<file path="config.mk">
export PLATFORM = asap7
export DESIGN_NAME = rv0_alu_arb
export DESIGN_NICKNAME = d
export VERILOG_FILES = /design/src/rtl/rv0_alu_arb.sv
export SDC_FILE = /design/constraint.sdc
export NUM_CORES = 1
export LEC_CHECK = 0
export ABC_AREA = 1
export BUFFER_PORTS_ARGS = -buffer_cell BUFx2_ASAP7_75t_R
export CAP_MARGIN = 0
export CORE_AREA = 0.5 0.5 15.3 15.5
export CORNER = TC
export CTS_BUF_LIST = BUFx4_ASAP7_75t_R BUFx8_ASAP7_75t_R
export DETAILED_ROUTE_END_ITERATION = 10
export DIE_AREA = 0 0 15.8 16
export PLACE_DENSITY = 0.74
export RECOVER_POWER = 100
export SLEW_MARGIN = 20
export SYNTH_ARGS = -nofsm -noshare
export SYNTH_HDL_FRONTEND = slang
export SYNTH_SLANG_ARGS = --single-unit
</file>
<file path="constraint.sdc">
# times in ps, capacitances in fF
create_clock -name clk_i -period 290 [get_ports clk_i]
set_input_delay 58 -clock clk_i [delete_from_list [all_inputs] [get_ports clk_i]]
set_output_delay 58 -clock clk_i [all_outputs]
set_load 2 [all_outputs]
</file>
<file path="src/rtl/rv0_alu_arb.sv">
// Two-requester arbiter in front of the shared combinational ALU.
// Grants one request per cycle and returns each result through a one-entry result register.
module rv0_alu_arb #(
  parameter int XLEN       = 32,
  parameter bit FIXED_PRIO = 1'b0
) (
  input  logic                 clk_i,
  input  logic                 rst_i,
  input  logic [1:0]           req_valid_i,
  output logic [1:0]           req_ready_o,
  input  logic [1:0][31:0]     req_insn_i,
  input  logic [1:0][XLEN-1:0] req_addr_i,
  input  logic [1:0][XLEN-1:0] req_rdata1_i,
  input  logic [1:0][XLEN-1:0] req_rdata2_i,
  output logic [31:0]          alu_insn_o,
  output logic [XLEN-1:0]      alu_addr_o,
  output logic [XLEN-1:0]      alu_rdata1_o,
  output logic [XLEN-1:0]      alu_rdata2_o,
  input  logic [XLEN-1:0]      alu_wdata_i,
  output logic [1:0]           rsp_valid_o,
  input  logic [1:0]           rsp_ready_i,
  output logic [XLEN-1:0]      rsp_wdata_o,
  output logic                 busy_o
);

  logic            res_vld_q;
  logic            res_id_q;
  logic            prio_q;
  logic [XLEN-1:0] res_q;

  logic       can_accept;
  logic       drain;
  logic [1:0] grant;
  logic       gnt_id;

  assign drain = res_vld_q && rsp_ready_i[res_id_q];

  // NOTE: every combinational output gets a default first, so no path leaves it unassigned (no latch).
  always_comb begin
    grant      = 2'b00;
    can_accept = !res_vld_q || rsp_ready_i[res_id_q];
    // Grant is suppressed while in reset so req_ready_o and the ALU bus read zero.
    if (!rst_i && can_accept) begin
      case (req_valid_i)
        2'b01:   grant = 2'b01;
        2'b10:   grant = 2'b10;
        2'b11:   grant = (FIXED_PRIO || !prio_q) ? 2'b01 : 2'b10;
        default: grant = 2'b00;
      endcase
    end
    gnt_id = grant[1];
  end

  assign req_ready_o = grant;

  always_comb begin
    alu_insn_o   = '0;
    alu_addr_o   = '0;
    alu_rdata1_o = '0;
    alu_rdata2_o = '0;
    if (|grant) begin
      alu_insn_o   = req_insn_i[gnt_id];
      alu_addr_o   = req_addr_i[gnt_id];
      alu_rdata1_o = req_rdata1_i[gnt_id];
      alu_rdata2_o = req_rdata2_i[gnt_id];
    end
  end

  // NOTE: sequential state uses non-blocking assignments so all registers update together at the edge.
  always_ff @(posedge clk_i) begin
    if (rst_i) begin
      res_vld_q <= 1'b0;
      res_id_q  <= 1'b0;
      res_q     <= '0;
      prio_q    <= 1'b0;
    end else if (|grant) begin
      res_q     <= alu_wdata_i;
      res_id_q  <= gnt_id;
      res_vld_q <= 1'b1;
      if (!FIXED_PRIO) prio_q <= ~gnt_id;
    end else if (drain) begin
      res_vld_q <= 1'b0;
    end
  end

  always_comb begin
    rsp_valid_o = 2'b00;
    rsp_wdata_o = '0;
    if (!rst_i && res_vld_q) begin
      rsp_valid_o = res_id_q ? 2'b10 : 2'b01;
      rsp_wdata_o = res_q;
    end
  end

  assign busy_o = !rst_i && res_vld_q;

endmodule

</file>
==> results of run 1 <==
-- cells by family (layout without fill, tap and decap cells) --
kind of cell           after synthesis  count (layout)  synth area share (%)
DFF                                 35              35                  17.0
buffers and inverters              337             818                  28.8
and+or+nand+nor                    106             106                  15.6
AOI/OAI and AO/OA                  167             167                  38.6
-- registers in the layout (all words and copies together) (netlist names) --
name and cells:
res_q 32, prio_q 1, res_id_q 1, res_vld_q 1
-- final cells by class --
cell class / count / area (um2)
clock buffer: 6 / 0.612
multi-input combinational: 273 / 32.8
fill: 1143 / 114
inverter: 295 / 13.0
clock inverter: 2 / 0.146
timing repair buffer: 515 / 45.3
tap: 110 / 3.21
sequential: 35 / 10.2
-- power by group through the flow --
stage | clock network (uW) | logic, uW | registers (uW)
2_1_floorplan | 0 | 188 | 169
3_3_place_gp | 0 | 318 | 170
3_5_place_dp | 0 | 320 | 170
4_1_cts | 91.4 | 329 | 165
5_1_grt | 94.9 | 374 | 165
6_report | 90.8 | 359 | 164
-- per-stage QoR --
step	hold slack, ps	utilization (%)	area [um2]	std cells	setup WS, ps
finish	22.6	48.1	105	1236	-76.9
global route	20.6	48.1	105	1236	-90.0
CTS	22.2	45.4	99.4	1218	-75.1
detailed placement	68.4	44.3	97.0	1207	-19.9
global placement	68.4	44.3	97.0	1207	-18.9
floorplan	65.5	-	60.0	645	12.3
-- cell usage in the layout, fill, tap and decap left out, types with 2 or more instances in the layout --
master,instances
BUFx2,390
BUFx12f,24
BUFx4,7
OAI21x1,34
NAND2x1,4
AND2x2,63
INVx2,4
OAI22x1,128
AND2x4,3
NOR2x1,33
AOI21x1,3
NAND2x2,2
DFFHQNx1,35
BUFx3,79
INVx1,291
BUFx6f,18
-- worst max-delay path, cell delays in order, from the launching register on --
cell and delay [ps]:
DFFHQNx1 65, INVx2 21, NAND2x2 12, AOI21x1 25
NAND2x1 16, BUFx10 30, BUFx12f 24, BUFx12f 18
OAI22x1 12, BUFx3 23
-- per-layer routing --
| metal | routed length [um] | global-route usage (%) |
|---|---|---|
| M5 | 168 | 4.15 |
| M6 | 0 | 0 |
| M3 | 1030 | 19.3 |
| M4 | 477 | 7.76 |
| M7 | 0 | 0 |
| M2 | 835 | 22.9 |
-- final timing paths --
check                         from                     end  slack, ps  cells after the start
max          res_id_q$_SDFFE_PP0P_        alu_rdata1_o[17]        -77                      9
min                alu_wdata_i[20]  res_q[20]$_SDFFE_PP0P_         23                      3
max reg2reg  res_id_q$_SDFFE_PP0P_   res_q[9]$_SDFFE_PP0P_          8                      9
min reg2reg  res_q[2]$_SDFFE_PP0P_   res_q[2]$_SDFFE_PP0P_         69                      2
-- timing repair --
action                     4_1_cts  5_1_grt
resized for setup               23      126
setup buffers                    2        5
pin swaps                        0        5
gates cloned                     1       13
setup endpoints to repair      130      146
==> impl_metrics.toml, run 1 <==
[outcome]
outcome = "complete, but fails checks"
violations = "negative setup slack"

[synthesis]
ys.warnings.count = 1
synth.area.top_cells = "OAI22x1 31%, INVx1 21%, DFFHQNx1 17%"
syn_nets = 939
avgSynthCellArea_um2 = 0.0930
ys_types = 16
syn_inst = 645
yosysMostFrequentCell = "INVx1"
synth_seq_cells = 35
synth_flop_cell = "DFFHQNx1"
synth_area_um2 = 60.0
synth_top_cell_by_area = "OAI22x1"
yosysTopAreaCellShare_pct = 31.1
yosys-top-cells-count = "293 x INVx1, 128 x OAI22x1, 66 x AND2x2"
async_flop_share_pct = 0
ys_seq_area_share_pct = 17.0

[die]
dieWidth_um = 15.8
num_rows = 55
initial_core_util_pct = 27.4
die_y_um = 16
io_pins = 459
die_area_um2 = 253
core_area_um2 = 219

[placement]
place_congestion = 0.605
dp_hpwl_mm = 2.13
io_buffers = 458

[detailed_routing]
drc = 0
num_vias = 7219
wl_mm = 2.51
drt-initial-drc-count = 65
antenna_left = 0
wl_per_cell_um = 2.03
drt-vias-per-instance = 5.84
drtPass1Iterations = 3

[clock_network]
clockBufferDepth = 2
cts_tree = "done"
cts_buffers = 5
ctsHoldBuffers = 0
insertion_delay_ps = 55
cts.sinks = 35
cts_root_buf = "BUFx4"
h-tree-depth = 2
clk_pin_slew_worst_paths_ps = 24

[timing]
setup_viol = 148
setup_ws_ps = -76.9
period_minus_slack_ps = 367
max_slew_margin_pct = 68.3
period_share_pct = 127
rsz0062_at_grt = "true"
hold_viol = 0
slew_viol_final = 0
tightest_slew_ps = 101
fin_worst_skew_ps = 3.26
setup_tns_ps = -9484
max_clock_freq_ghz = 2.73

[power_and_ir_drop]
switchingPower_uw = 229
internal-power_uw = 385
switching_share_pct = 37.3
finalPower_uw = 614
pwr-share-seq_pct = 26.8
pwr-share-comb_pct = 58.5
ir_drop_mv = 2.52
clock_power_share_pct = 14.8
powerDensity_nw_per_um2 = 5840
p_leak_uw = 0.108

[global_routing]
grt_pass1_vias = 7020
grt_max_degree = 36
grt_overflow = 0
grt_usage_pct = 10.9
grt_pass1_wl_mm = 3.48

[min_path]
min_path_type = "in -> reg"

[worst_setup_path]
cp-end-kind = "output port"
critPathArrivalTime_ps = 309
path_class = "reg -> out"
cp_max_fo = 10
required_ps = 232
cp-start-kind = "flop"

[cells_and_area]
syn2layout_area_growth_pct = 75.5
drive_gt1_share_pct = 53.0
antenna_cells = 0
final_nets = 1419

[job]
drv_cap = 0
Power figures use the tool's default switching activity.
==> inputs of run 2 (changes only) <==
--- a/config.mk
+++ b/config.mk
@@ -15,6 +15,8 @@
 export DIE_AREA = 0 0 15.8 16
 export PLACE_DENSITY = 0.74
 export RECOVER_POWER = 100
+export SETUP_SLACK_MARGIN = 5.0
+export SKIP_LAST_GASP = 1
 export SLEW_MARGIN = 20
 export SYNTH_ARGS = -nofsm -noshare
 export SYNTH_HDL_FRONTEND = slang
==> run 2 against run 1 <==
- the flow still finishes with violations (negative setup slack)
- sequential power about the same
- utilization increased by 0.093 points
- design area increased by 0.19%
- register-to-register slack about the same
- non-clock buffer count increased by 1
- maximum frequency decreased by 0.68%
- critical endpoint is now alu_insn_o[1]
- largest power group unchanged
==> impl_metrics.toml, run 2 (synthesis gave the netlist of run 1 again) <==
[detailed_routing]
wl_per_cell_um = 2.04
drtPass1Iterations = 3
antenna_left = 0
drt-initial-drc-count = 82
num_vias = 7165
wl_mm = 2.52
drc = 0
drt-vias-per-instance = 5.79

[placement]
io_buffers = 458
dpl_cell_area_um2 = 97.0
dp_hpwl_mm = 2.13
place_congestion = 0.605

[cells_and_area]
nFillCells = 1127
syn2layout_area_growth_pct = 75.8
final_area_um2 = 105
final_nets = 1420
multi_input_area_um2 = 33.3
layout_commonest_cell = "BUFx2"
regMostFlops = "res_q"
fin_util_pct = 48.2
antenna_cells = 0
layout_common_cells = "431 x BUFx2, 291 x INVx1, 128 x OAI22x1, 55 x AND2x2, 35 x DFFHQNx1"
regArea_um2 = 10.2
largest_register_ffs = 32
drive_gt1_share_pct = 53.1

[timing]
hold_viol = 0
setup_viol = 153
rsz0062_at_grt = "true"
max_slew_margin_pct = 67.1
period_share_pct = 127
tightest_slew_ps = 105
setup_tns_ps = -9718
period_minus_slack_ps = 369
slew_viol_final = 0
fin_worst_skew_ps = 3.31
max_clock_freq_ghz = 2.71
setup_ws_ps = -79.4

[worst_setup_path]
crit_path_frequent_cell = "NAND2x2"
cp_slowest_stage_delay_ps = 65
critPathArrivalTime_ps = 311
cp-end-kind = "output port"
path_cells = "INVx2 > NAND2x2 > AOI21x1 > NAND2x2 > BUFx12f > BUFx4 > OAI22x1 > BUFx2"
crit_slowest_cell = "DFFHQNx1"
path_class = "reg -> out"
cp_max_fo = 9
required_ps = 232
r2r_slack_ps = 9
cp-start-kind = "flop"

[die]
die_area_um2 = 253
die_y_um = 16
core_area_um2 = 219
num_rows = 55
initial_core_util_pct = 27.4
io_pins = 459
dieWidth_um = 15.8

[clock_network]
clockBufferDepth = 2
clk_pin_slew_worst_paths_ps = 24
cts.sinks = 35
cts_root_buf = "BUFx4"
cts_tree = "done"
insertion_delay_ps = 55
cts_buffers = 5
h-tree-depth = 2

[job]
drv_cap = 0

[power_and_ir_drop]
ir_drop_mv = 2.55
powerDensity_nw_per_um2 = 5790
p_leak_uw = 0.109

[global_routing]
grt_pass1_wl_mm = 3.48
grt_pass1_vias = 7020
grt_max_degree = 36
grt_usage_pct = 10.9
grt_overflow = 0

[outcome]
violations = "negative setup slack"
outcome = "complete, but fails checks"

[min_path]
min_path_type = "in -> reg"
[run 2: cell count changes in the layout (fill, tap and decap cells not counted)]
cell and change:
AND2x4 +8, BUFx12f -1, BUFx2 +41, BUFx6f +7
AND2x2 -8, BUFx3 -47, BUFx4 +1
[run 2: timing repair]
action / in CTS / in global routing
gates resized for setup: 23 / 102
setup endpoints to repair: 130 / 158
pin swaps: 0 / 10
gates cloned: 1 / 13
hold buffers: 0 / 0
setup buffers: 2 / 6
[run 2: layout make-up]
| cell class | instances | share of cell area [%] |
|---|---|---|
| Inverter | 295 | 12.3 |
| Clock buffer | 6 | 0.581 |
| Tap cell | 110 | 3.04 |
| Sequential cell | 35 | 9.68 |
| Multi-Input combinational cell | 273 | 31.5 |
| Timing Repair Buffer | 516 | 42.7 |
| Clock inverter | 2 | 0.138 |
[run 2: metrics by stage]
stage,total power [uW],hold slack (ps),cells,setup slack (ps)
final,611,22.6,1237,-79.4
after global routing,630,20.8,1237,-90.5
after CTS,585,22.2,1218,-75.1
after detailed placement,490,68.4,1207,-19.9
after global placement,488,68.4,1207,-18.9
after floorplan,357,65.5,645,12.3
[run 2: worst paths after layout]
path / endpoint / start / depth (start not counted)
worst max-delay path: alu_insn_o[1] / res_id_q$_SDFFE_PP0P_ / 8
worst min-delay path: res_q[20]$_SDFFE_PP0P_ / alu_wdata_i[20] / 3
worst max register to register: res_q[18]$_SDFFE_PP0P_ / res_id_q$_SDFFE_PP0P_ / 9
worst min register to register: res_q[2]$_SDFFE_PP0P_ / res_q[2]$_SDFFE_PP0P_ / 2
[run 2: power by group]
part	total (uW)	internal (uW)	switching [uW]
sequential	165	158	6.33
clock	91.4	39.8	51.6
combinational	355	182	172
[run 2: routing by layer]
| layer | part of all wire [%] | track usage, % | routed length, um |
|---|---|---|---|
| M7 | 0 | 0 | 0 |
| M6 | 0 | 0 | 0 |
| M5 | 6.7 | 4.15 | 169 |
| M4 | 19 | 7.76 | 469 |
| M3 | 41 | 19.3 | 1040 |
| M2 | 33 | 22.9 | 842 |
[run 2: critical path: cells and delay by family (launching register included)]
kind | cells | cell delay, ps
AOI/OAI and AO/OA | 2 | 42
buffers and inverters | 4 | 110
DFF | 1 | 65
and+or+nand+nor | 2 | 34
==> inputs of run 3 (changes only) <==
--- a/config.mk
+++ b/config.mk
@@ -6,7 +6,7 @@
 export NUM_CORES = 1
 export LEC_CHECK = 0
 export ABC_AREA = 1
-export BUFFER_PORTS_ARGS = -buffer_cell BUFx2_ASAP7_75t_R
+export BUFFER_PORTS_ARGS = -buffer_cell BUFx4_ASAP7_75t_R
 export CAP_MARGIN = 0
 export CORE_AREA = 0.5 0.5 15.3 15.5
 export CORNER = TC
==> run 3 against run 2 <==
- the flow still finishes with violations (negative setup slack)
- maximum frequency fell by 1.5%
- routed wire length up 3.3%
- register-to-register slack improved by 19 ps
- critical path depth is 1 higher
- sequential power about the same
- clock power decreased by 2%
- design area rose by 15%
- non-clock buffer count is 3 higher
- critical endpoint is now alu_insn_o[31]
==> impl_metrics.toml, run 3 (synthesis gave the netlist of run 1 again) <==
[worst_setup_path]
r2r_slack_ps = 28
cp_max_fo = 11
path_class = "reg -> out"
cp-end-kind = "output port"
cp-start-kind = "flop"
required_ps = 232
critPathArrivalTime_ps = 317

[timing]
slew_viol_final = 0
max_clock_freq_ghz = 2.67
rsz0062_at_grt = "true"
setup_viol = 159
fin_worst_skew_ps = 2.64
period_share_pct = 129
setup_ws_ps = -85.2
tightest_slew_ps = 102
period_minus_slack_ps = 375
hold_viol = 0
max_slew_margin_pct = 68.2

[die]
initial_core_util_pct = 27.4
die_y_um = 16
dieWidth_um = 15.8
core_area_um2 = 219
io_pins = 459
num_rows = 55
die_area_um2 = 253

[cells_and_area]
instances_no_fill = 1240
regArea_um2 = 10.2
multi_input_area_um2 = 34.5
final_nets = 1423
fin_util_pct = 55.2
final_area_um2 = 121
layout_common_cells = "389 x BUFx4, 292 x INVx1, 128 x OAI22x1, 49 x BUFx6f, 43 x BUFx4f"
layout_commonest_cell = "BUFx4"
nFillCells = 1077
drive_gt1_share_pct = 53.0
syn2layout_area_growth_pct = 101
regMostFlops = "res_q"
antenna_cells = 0
largest_register_ffs = 32

[global_routing]
grt_overflow = 0
grt_max_degree = 43
grt_pass1_vias = 7125
grt_pass1_wl_mm = 3.69
grt_usage_pct = 11.8

[clock_network]
cts.sinks = 35
insertion_delay_ps = 55
cts_tree = "done"
cts_root_buf = "BUFx4"
clk_pin_slew_worst_paths_ps = 24
cts_buffers = 5
clockBufferDepth = 2
h-tree-depth = 2

[power_and_ir_drop]
clock_power_share_pct = 13.2
switchingPower_uw = 236
pwr-share-seq_pct = 24.4
switching_share_pct = 35.0
p_leak_uw = 0.141
internal-power_uw = 439
pwr-share-comb_pct = 62.4
ir_drop_mv = 2.44
powerDensity_nw_per_um2 = 5590

[detailed_routing]
drc = 0
wl_mm = 2.61
drt-vias-per-instance = 5.76
num_vias = 7138
drt-initial-drc-count = 68
antenna_left = 0
route.m4.wl_um = 493
wl_per_cell_um = 2.10
m3_length_mm = 1.02
m2_length_um = 886
drtPass1Iterations = 2

[placement]
dpl_cell_area_um2 = 110
dp_slack_ps = -30.2
place_congestion = 0.608
dp_hpwl_mm = 2.19
io_buffers = 458
dp_cells = 1207

[outcome]
outcome = "complete, but fails checks"
violations = "negative setup slack"

[min_path]
min_path_type = "in -> reg"

[job]
drv_cap = 0
## run 3: cell count changes in the layout (fill, tap and decap cells not counted), moves of 22 or more
cell / delta
BUFx4f: +43
BUFx2: -430
AND2x4: +22
BUFx4: +381
BUFx6f: +24
AND2x2: -22
## run 3: timing repair
item / 4_1_cts / 5_1_grt
setup buffers: 4 / 8
endpoints found under the setup margin: 164 / 165
hold buffers: 0 / 0
resized for setup: 93 / 110
gates cloned: 7 / 8
pin swaps: 5 / 43
## run 3: worst paths after layout
kind	startpoint	end	cells past startpoint
max reg2reg	res_id_q$_SDFFE_PP0P_	prio_q$_SDFFE_PP0P_	10
max	res_id_q$_SDFFE_PP0P_	alu_insn_o[31]	9
min reg2reg	res_q[30]$_SDFFE_PP0P_	res_q[30]$_SDFFE_PP0P_	2
min	alu_wdata_i[19]	res_q[19]$_SDFFE_PP0P_	3
## run 3: metal layers
metal  track usage [%]  up-vias  share of wire [%]
M1                   -     2860                  -
M2                24.4     3433                 34
M3                19.5      622                 39
M4                9.21      219                 19
M5                5.46        4                7.9
M6                   0        0                  0
M7                   0        -                  0
## run 3: cell type report
| class | instances | share of cell area (%) |
|---|---|---|
| Clock buffer | 5 | 0.423 |
| Clock inverter | 3 | 0.193 |
| Inverter | 295 | 10.7 |
| Multi-Input combinational cell | 273 | 28.6 |
| Sequential cell | 35 | 8.45 |
| Tap cell | 110 | 2.66 |
| Timing Repair Buffer | 519 | 49.0 |
## run 3: worst max-delay path, stage by stage, from the launching register on
cell	delay (ps)
DFFHQNx1	66
INVx2	20
NAND2x2	11
AOI21x1	21
NAND2x1	17
BUFx10	27
BUFx12f	23
BUFx12f	23
OAI22x1	17
BUFx4	28
## run 3: power by group through the flow
stage / combinational, uW / sequential [uW] / clock (uW)
2_1_floorplan: 188 / 169 / 0
3_3_place_gp: 382 / 170 / 0
3_5_place_dp: 384 / 170 / 0
4_1_cts: 401 / 165 / 90.0
5_1_grt: 437 / 165 / 94.6
6_report: 421 / 165 / 89.4
## run 3: per-stage QoR
stage / power (uW) / TNS [ps] / hold slack, ps
floorplan: 357 / 0 / 65.5
global placement: 552 / -2973 / 68.5
detailed placement: 554 / -3109 / 68.5
CTS: 656 / -9819 / 28.9
global route: 697 / -11735 / 27.7
finish: 675 / -10282 / 29.1
